==> config.mk <==
export PLATFORM = asap7
export DESIGN_NAME = shift_add_mult8
export DESIGN_NICKNAME = d
export VERILOG_FILES = /design/src/rtl/shift_add_mult8.sv
export SDC_FILE = /design/constraint.sdc
export NUM_CORES = 1
export LEC_CHECK = 0
export BUFFER_PORTS_ARGS = -buffer_cell BUFx3_ASAP7_75t_R
export CORE_MARGIN = 1
export CORE_UTILIZATION = 40
export CORNER = TC
export CTS_CLUSTER_DIAMETER = 10
export DETAILED_ROUTE_END_ITERATION = 12
export HOLD_SLACK_MARGIN = 6.0
export SYNTH_ARGS = -nofsm -noshare
export SYNTH_HDL_FRONTEND = slang
export SYNTH_SLANG_ARGS = --single-unit
==> constraint.sdc <==
# times in ps, capacitances in fF
create_clock -name Clk -period 930 [get_ports Clk]
set_clock_uncertainty 5 [all_clocks]
set_input_delay 93 -clock Clk [delete_from_list [all_inputs] [get_ports Clk]]
set_output_delay 93 -clock Clk [all_outputs]
set_load 10 [all_outputs]
==> src/rtl/shift_add_mult8.sv <==
// Sequential unsigned shift-and-add multiplier: one multiplier bit per clock, 2*WIDTH-bit product.
// Optional early termination when the remaining multiplier bits are zero: SHIFT_ADD_MULT_EARLY_TERM_EN.
module shift_add_mult8 #(
  parameter int WIDTH = 8
) (
  input  logic                 Clk,
  input  logic                 Reset,
  input  logic                 Start,
  input  logic [WIDTH-1:0]     A,
  input  logic [WIDTH-1:0]     B,
  output logic [2*WIDTH-1:0]   Product,
  output logic                 Busy,
  output logic                 Done
);

  localparam int CW = $clog2(WIDTH) + 1;

  typedef enum logic [1:0] {
    S_IDLE,
    S_RUN,
    S_DONE
  } state_e;

  state_e               state_q, state_d;
  logic [2*WIDTH-1:0]   mcand_q, mcand_d;
  logic [WIDTH-1:0]     mplier_q, mplier_d;
  logic [2*WIDTH-1:0]   acc_q, acc_d;
  logic [CW-1:0]        count_q, count_d;
  logic [2*WIDTH-1:0]   product_q, product_d;

  logic [WIDTH-1:0]     lo_sum, hi_sum;
  logic                 lo_cout;
  logic [2*WIDTH-1:0]   acc_next;
  logic [WIDTH-1:0]     mplier_shift;
  logic                 last_iter;

  // WIDTH-bit ripple-carry adder: sum and carry-out are split so the
  // high half can drop its carry without leaving dangling bits.
  function automatic logic [WIDTH-1:0] rca_sum(input logic [WIDTH-1:0] a,
                                                input logic [WIDTH-1:0] b,
                                                input logic             cin);
    logic             c;
    logic [WIDTH-1:0] s;
    c = cin;
    s = '0;
    for (int unsigned i = 0; i < WIDTH; i++) begin
      s[i] = a[i] ^ b[i] ^ c;
      c    = (a[i] & b[i]) | (c & (a[i] ^ b[i]));
    end
    return s;
  endfunction

  function automatic logic rca_cout(input logic [WIDTH-1:0] a,
                                    input logic [WIDTH-1:0] b,
                                    input logic             cin);
    logic c;
    c = cin;
    for (int unsigned i = 0; i < WIDTH; i++) begin
      c = (a[i] & b[i]) | (c & (a[i] ^ b[i]));
    end
    return c;
  endfunction

  always_ff @(posedge Clk) begin
    if (Reset) begin
      state_q   <= S_IDLE;
      mcand_q   <= '0;
      mplier_q  <= '0;
      acc_q     <= '0;
      count_q   <= '0;
      product_q <= '0;
    end else begin
      state_q   <= state_d;
      mcand_q   <= mcand_d;
      mplier_q  <= mplier_d;
      acc_q     <= acc_d;
      count_q   <= count_d;
      product_q <= product_d;
    end
  end

  // Add engine: low half first, its carry ripples into the high half.
  always_comb begin
    lo_sum       = rca_sum(acc_q[WIDTH-1:0], mcand_q[WIDTH-1:0], 1'b0);
    lo_cout      = rca_cout(acc_q[WIDTH-1:0], mcand_q[WIDTH-1:0], 1'b0);
    hi_sum       = rca_sum(acc_q[2*WIDTH-1:WIDTH], mcand_q[2*WIDTH-1:WIDTH], lo_cout);
    acc_next     = mplier_q[0] ? {hi_sum, lo_sum} : acc_q;
    mplier_shift = mplier_q >> 1;
`ifdef SHIFT_ADD_MULT_EARLY_TERM_EN
    last_iter    = (count_q == CW'(WIDTH - 1)) || (mplier_shift == '0);
`else
    last_iter    = (count_q == CW'(WIDTH - 1));
`endif
  end

  always_comb begin
    state_d   = state_q;
    mcand_d   = mcand_q;
    mplier_d  = mplier_q;
    acc_d     = acc_q;
    count_d   = count_q;
    product_d = product_q;
    case (state_q)
      S_IDLE, S_DONE: begin
        if (Start) begin
          mcand_d  = {{WIDTH{1'b0}}, A};
          mplier_d = B;
          acc_d    = '0;
          count_d  = '0;
          state_d  = S_RUN;
        end else begin
          state_d  = S_IDLE;
        end
      end
      S_RUN: begin
        acc_d    = acc_next;
        mcand_d  = mcand_q << 1;
        mplier_d = mplier_shift;
        count_d  = count_q + CW'(1);
        if (last_iter) begin
          product_d = acc_next;
          state_d   = S_DONE;
        end
      end
      default: state_d = S_IDLE;
    endcase
  end

  always_comb begin
    Busy    = (state_q == S_RUN);
    Done    = (state_q == S_DONE);
    Product = product_q;
  end

endmodule

; ---- Word-level counts from Yosys, hierarchy flattened
; Cells that the tools add are included.
[totals]
output_inout_bits = 18
in_bits = 19
regBits = 62
[classes]
eq_ne = 5
reduce_logical = 5
n_addsub = 1
muxes = 12
bitwise_logic = 74
[op_table]
columns = op, n
row1 = 16-bit one-hot mux with 2 select lines, 2
row2 = 16-bit two-way mux, 3
row3 = 1-bit bitwise XOR, 31
row4 = 1-bit AND, 29
row5 = 8-bit one-hot mux with 2 select lines, 1
row6 = 1-bit bitwise OR, 14
row7 = 8-bit two-way mux, 1
row8 = 4-bit one-hot mux with 2 select lines, 1
row9 = "4-bit by 1-bit adder with 4-bit output, second input constant", 1
row10 = "4-bit by 3-bit == test with 1-bit output, second input constant", 1
row11 = 4-bit two-way mux, 1
row12 = 2-bit one-hot mux with 2 select lines, 1
row13 = 2-bit AND reduction, 2
row14 = "2-bit by 1-bit == test with 1-bit output, second input constant", 1
row15 = "2-bit == test, second input constant", 1
row16 = 2-bit logical NOT, 1
row17 = 2-bit two-way mux, 1
row18 = "2-bit by 1-bit != test with 1-bit output, second input constant", 1
row19 = "2-bit != test, second input constant", 1
row20 = 2-bit nonzero test, 1
row21 = 2-bit OR reduction, 1
row22 = 1-bit two-way mux, 1

; ---- Logic depth before layout (Yosys ltp)
; Gate-level depths: netlist (run 1).
[depth]
depth_word = 32
ltp_mapped = 31

; ---- Worst setup path after synthesis (run 1)
; Ideal clock, no wire load.
[synth_timing]
kind = flip-flop to flip-flop
startpoint = register acc_q[0]
endpoint = register acc_q[15]
arrival_time_ps = 717.1
path_buffers = 0
setup_slack_ps = 186.4
path_stages_with_launch = 32
path_cell_list = DFFHQNx1 -> NOR2x1 -> FAx1 -> INVx1 -> FAx1 -> INVx1 -> FAx1 -> INVx1 -> FAx1 -> INVx1 -> FAx1 -> INVx1 -> FAx1 -> INVx1 -> FAx1 -> INVx1 -> FAx1 -> INVx1 -> FAx1 -> INVx1 -> FAx1 -> INVx1 -> FAx1 -> INVx1 -> FAx1 -> INVx1 -> FAx1 -> FAx1 -> XOR2x2 -> NOR2x1 -> OR4x1 -> NAND3x1
[synth_via]
elab_chain_len = 32
[synth_lines]
columns = item, line
row1 = from (decl), 27  ; logic [2*WIDTH-1:0] acc_q, acc_d;
row2 = from (signal assigned), 69  ; acc_q <= '0;
row3 = from (signal assigned), 76  ; acc_q <= acc_d;
row4 = 1-bit AND (2 in series), 59  ; c = (a[i] & b[i]) | (c & (a[i] ^ b[i]));
row5 = 1-bit bitwise OR, 59
row6 = 1-bit AND, 59
row7 = 1-bit bitwise OR, 59
row8 = 1-bit AND, 59
row9 = 1-bit bitwise OR, 59
row10 = 1-bit AND, 59
row11 = 1-bit bitwise OR, 59
row12 = [... 15 more ...], -
row13 = 1-bit bitwise OR, 48  ; c = (a[i] & b[i]) | (c & (a[i] ^ b[i]));
row14 = 1-bit AND, 48
row15 = 1-bit bitwise OR, 48
row16 = 1-bit AND, 48
row17 = 1-bit bitwise OR, 48
row18 = 1-bit bitwise XOR, 47  ; s[i] = a[i] ^ b[i] ^ c;
row19 = 16-bit two-way mux, 87  ; acc_next = mplier_q[0] ? {hi_sum, lo_sum} : acc_q;
row20 = 16-bit one-hot mux with 2 select lines, 103  ; case (state_q)
; Every way passes these cells.
; A chain may end at the register's enable or synchronous reset.

; ---- Final worst setup path (run 1)
; Same ends and word-level chain as after synthesis.

==> impl_results.md, run 1 <==
- Status: finished clean
- Final HPWL DP: 513 um
- Routed length on M4: 59 um
- Largest cells by area after synthesis: DFFHQNx1 (37%), AOI21x1 (10%), INVx1 (6.2%)
- Clock root cell: BUFx4
- Sw Pwr: 0.0452 mW
- Maximum fanout along the worst path: 4
- Syn avg cell area: 0.125 sq um
- Top Layer Used: M5
- Worst hold stages: 3
- Final Hold Vio Count: 0
- Worst R2R Path Depth: 31
- Reg2reg end: acc_q[15]
- Placer Congestion: 0.510
- CTS clk-pin slew, worst paths: 22 ps
- Post-synthesis async set-or-reset flop share: 0%
- Layout fillers: 613
- Yosys top cell by area: DFFHQNx1
- Clock power share: 33.9%
- Initial drt markers: 64
- Area delta synth->final: 10.2%
- PwrDens: about 3000 nW/um^2
- Post-Syn Area: 48.3 sq um
- Routed WL: 807 um
- H-tree level count: 3
- Largest net degree at the start of global routing: 42
- Final Max Tran Viols: 0
- Switch share: 27.9%
- Hold_sp: Start
- Comb power frac: 14.1%
- Share of cells above drive strength 1: about a third
- Total Die Area: 169 sq um
- M2 WL: 339 um
- Post-synthesis cell type count: 32
- Vias in the first global route: 3031
- Synth warnings: 1
- Core area: about 120 sq um
- TritonCTS clock tree: done
- P_int: 0.116 mW
- Clock Latency Late Sink: 62 ps
- Most used cell, CP: FAx1
- Cts repair resizes: 0
- Hold_buf cts: 0
- Die width: 13.0 um
- Leak: approximately 49 nW
- Io pins: 37
- Fin nets: 443
- Synth Net Count: 419
- Synth top area share: 37.4%
- First-pass GRT wire length: between 1000 and 1500 um
- Clock tree sinks: 62
- Startpoint Class: register
- CP max stage delay: 71 ps
- M3 WL post-DR: between 300 and 400 um
- Slew margin rel.: 33.7%
- TNS Setup: 0 ps
- Max_cap viols: 0
- Gate Count Post-Synth: about 390
- R2R Setup Slk: 159 ps
- Critical path type: register to register
- Unrepaired setup endpoints after global routing: no
- WP data arrival: 813 ps
- Seq pwr share: 52.0%
- Min Clock Period, post-route: 771 ps
- Synth Register Bits: 62
- Drt first pass iters: 3
- Die H: between 10 and 15 um
- # Post-CTS Setup Buffers: 0
- Reg2reg start: acc_q[0]
- Ys flop type: DFFHQNx1
- Peak VDD IR: 0.926 mV
- Final period util: 82.9%
- Seq/Total Area, Yosys: around 37%
- GRT overflow: 0
- Wire per inst: between 1.5 and 2 um
- Final setup fails: 0
- Bufs on Longest Clock Path: 2
- Endpoint type of the worst setup path: register
- Max Fclk: 1300 MHz
- Drt drc: 0
- Final ANT Viol Nets: 0
- Via density: 6.18
- # rows: 40
- Initial Util: 40.8%
- Hold crit path type: input port to register
- Total power: 0.162 mW
- Via count: just over 3000
- Slew at the pin closest to its max-slew limit: 212 ps
- WP data required: 972 ps
- Number of buffers created by CTS: 9
- N_diodes: 0
- Min-Delay Endpoint: count_q[2]
- I/O Buffers: 36
- Critical-path cell with the highest stage delay: DFFHQNx1
- GRT Util Overall: approximately 6.3%
## worst max path at each step
stage | from | to | slack (ps) | cells after the start
floorplan | acc_q[0] | acc_q[15] | 186 | 31
global placement | acc_q[0] | acc_q[15] | 160 | 31
detailed placement | acc_q[0] | acc_q[15] | 154 | 31
CTS | acc_q[0] | acc_q[15] | 153 | 31
global route | acc_q[0] | acc_q[15] | 114 | 31
finish | acc_q[0] | acc_q[15] | 159 | 31
## cell usage in the layout (no fill, tap or decap), types with 2 or more instances in the layout
master / n
INVx1: 68
DFFHQNx1: 62
AOI21x1: 42
BUFx3: 36
NAND2x1: 31
OR2x2: 28
AND2x2: 24
NOR2x1: 23
OA21x2: 21
AO32x1: 15
FAx1: 14
BUFx4: 9
OAI22x1: 8
AND3x1: 7
INVx3: 4
OR3x1: 3
OAI21x1: 2
OR4x1: 2
## synthesized netlist by cell type (2+ instances only)
cell type   n
NOR2x1     23
BUFx3       6
AND3x1      7
AO32x1     15
OA21x2     21
NAND2x1    31
OR3x1       3
FAx1       14
BUFx6f      3
OAI22x1     8
INVx1      68
BUFx2      12
DFFHQNx1   62
OR4x1       2
AND2x2     24
OR2x2      28
OAI21x1     2
BUFx4f      2
AOI21x1    42
## sequential cells by signal, summed over array words and instances (netlist names)
name,cells
mplier_q,8
mcand_q,16
state_q,2
Product,16
count_q,4
acc_q,16
## final cells by class
class,instances,area [sq um],area share [%]
Clock buffer,12,1.31,2.46
Clock inverter,3,0.219,0.410
Inverter,70,3.11,5.83
Multi-Input combinational cell,231,25.1,47.1
Sequential cell,62,18.1,33.9
Tap cell,80,2.33,4.38
Timing Repair Buffer,36,3.15,5.91
## logic make-up (layout without fill, tap and decap cells)
| kind of cell | Yosys count | count (layout) | share of synthesized area, % |
|---|---|---|---|
| AO/OA/AOI/OAI | 92 | 92 | 22.1 |
| XOR/XNOR | 2 | 2 | 0.663 |
| adder cells (fa/ha/maj) | 14 | 14 | 5.91 |
| buffers and inverters | 93 | 121 | 10.7 |
| flip-flops | 62 | 62 | 37.4 |
| AND/OR/NAND/NOR | 123 | 123 | 23.2 |
## stage by stage
step                      setup slack (ps)  hold WS (ps)  cell area, sq um  cells  util (%)
after global routing                   114          48.1              53.3    494      45.0
after floorplan                        186          51.5              48.3    386         -
after CTS                              153          49.7              53.3    494      45.0
after global placement                 160          54.2              51.8    479      43.7
after detailed placement               154          54.3              51.8    479      43.7
final                                  159          50.8              53.3    494      45.0
## per-layer routing
layer / track usage [%] / up-vias
M7: 0 / -
M6: 0 / 0
M5: 2.57 / 0
M4: 2.08 / 28
M3: 12.2 / 126
M2: 14.0 / 1660
M1: - / 1241
## critical path, delay by kind of cell (launching register included)
kind / cells / cell delay (ps)
XOR/XNOR: 1 / 46
buffers and inverters: 12 / 205
AND/OR/NAND/NOR: 4 / 97
adder cells (fa/ha/maj): 14 / 329
flip-flops: 1 / 71
## power by group through the flow
stage          clock (mW)  sequential (mW)  combinational [mW]
2_1_floorplan           0           0.0866              0.0213
3_3_place_gp            0           0.0872              0.0229
3_5_place_dp            0           0.0873              0.0230
6_report           0.0549           0.0840              0.0228
5_1_grt            0.0589           0.0842              0.0240
4_1_cts            0.0561           0.0841              0.0230
Power figures use the tool's default switching activity.
==> run 2, diff against run 1 <==
Clock period 930 ps to 810 ps, I/O delays scaled along.
==> impl_results.md, run 2 (synthesis results as in run 1) <==
- Status: finished clean
- Via density: 6.22
- Most frequent cells in the layout: INVx1 (68), DFFHQNx1 (62), AOI21x1 (42), BUFx3 (38), NAND2x1 (31)
- WP data required: 852 ps
- Final HPWL DP: 514 um
- Unrepaired setup endpoints after global routing: no
- Max Fclk: 1310 MHz
- Wire per inst: 1.63 um
- Slew margin rel.: 32.0%
- Final period util: 94.4%
- Final ANT Viol Nets: 0
- TritonCTS clock tree: done
- Critical path type: register to register
- Final Max Tran Viols: 0
- Drt first pass iters: 2
- Largest net degree at the start of global routing: 42
- Switch share: 26.8%
- Final Hold Vio Count: 0
- P_int: 0.137 mW
- Io pins: 37
- Critical-path cell with the highest stage delay: DFFHQNx1
- Max_cap viols: 0
- GRT Util Overall: ~6.4%
- WP data arrival: 807 ps
- Commonest non-fill, non-tap cell in the layout: INVx1
- Hold Slack: 41.2 ps
- Grt M3 use: 12.3%
- Hold crit path type: input port to register
- Clock root cell: BUFx4
- M4 usage: 2.13%
- Most used cell, CP: FAx1
- Layout fillers: 627
- Maximum fanout along the worst path: 4
- Clock power share: between 30 and 40%
- # rows: 40
- I/O Buffers: 36
- Comb power frac: 14.1%
- Design area: between 50 and 60 sq um
- Total power: roughly 0.19 mW
- TNS Setup: 0 ps
- Die H: 13.0 um
- Bufs on Longest Clock Path: 2
- Leak: slightly below 50 nW
- PwrDens: between 3000 and 4000 nW/um^2
- Via count: 3077
- N_diodes: 0
- Peak VDD IR: 1.05 mV
- Vias in the first global route: 3092
- Fin nets: 445
- Clock Latency Late Sink: slightly above 60 ps
- Endpoint type of the worst setup path: register
- Initial drt markers: 59
- Seq pwr share: 51.6%
- Total Die Area: 169 sq um
- First-pass GRT wire length: between 1000 and 1500 um
- Core area: 118 sq um
- Share of cells above drive strength 1: 32.0%
- Clock tree sinks: 62
- GRT overflow: 0
- Die width: 13.0 um
- Placer Congestion: 0.510
- Placed inst area: 51.8 sq um
- Routed WL: approximately 810 um
- Area delta synth->final: 10.6%
- H-tree level count: 3
- CP max stage delay: 67 ps
- Sw Pwr: 0.0502 mW
- CTS clk-pin slew, worst paths: 20 ps
- Drt drc: 0
- Final setup fails: 0
- Initial Util: 40.8%
- Min Clock Period, post-route: 765 ps
- Slew at the pin closest to its max-slew limit: approximately 220 ps
- Number of buffers created by CTS: 9
- M2 usage: 14.1%
- Startpoint Class: register
- Busiest grt layer: M2
-- run 2: critical path: cells and delay by family, from the launching register on --
family	cells	cell delay (ps)
xor+xnor	1	46
fa+ha+maj	14	329
buf+inv	12	205
simple gates	4	96
flops	1	67
-- run 2: worst paths after layout --
path	slack [ps]	to	startpoint	depth (start not counted)
worst max-delay path	45	acc_q[15]	acc_q[0]	31
worst min-delay path	41	count_q[2]	Start	3
worst max register to register	45	acc_q[15]	acc_q[0]	31
worst min register to register	54	Product[14]	Product[14]	1
-- run 2: cell type report --
type | instances | area, sq um | area share, %
sequential | 62 | 18.1 | 33.8
timing repair buffer | 38 | 3.32 | 6.22
inverter | 70 | 3.11 | 5.81
tap | 80 | 2.33 | 4.36
clock buffer | 14 | 1.55 | 2.89
multi-input combinational | 231 | 25.1 | 46.9
-- run 2: metrics by stage --
step / util (%) / std cells / setup WS, ps
floorplan: - / 386 / 66.4
global placement: 43.7 / 479 / 39.8
detailed placement: 43.7 / 479 / 34.7
CTS: 45.0 / 493 / 33.5
global route: 45.2 / 495 / 0.400
finish: 45.2 / 495 / 45.3
-- run 2: layer usage --
layer	vias to the layer above	routed length [um]
M1	1245	-
M2	1687	335
M3	119	383
M4	26	64
M5	0	26
M6	0	0
M7	-	0
-- run 2: power by group through the flow --
stage                     clock network, mW  logic (mW)  registers (mW)
after floorplan                           0      0.0244          0.0994
after global placement                    0      0.0263           0.100
after detailed placement                  0      0.0263           0.100
after CTS                            0.0655      0.0264          0.0966
after global routing                 0.0688      0.0278          0.0966
final                                0.0643      0.0264          0.0965
-- run 2: timing repair --
| action | in CTS | in global routing |
|---|---|---|
| resized for setup | 0 | 0 |
| setup buffers | 0 | 2 |
| endpoints found under the setup margin | 0 | 1 |
| hold buffers | 0 | 0 |
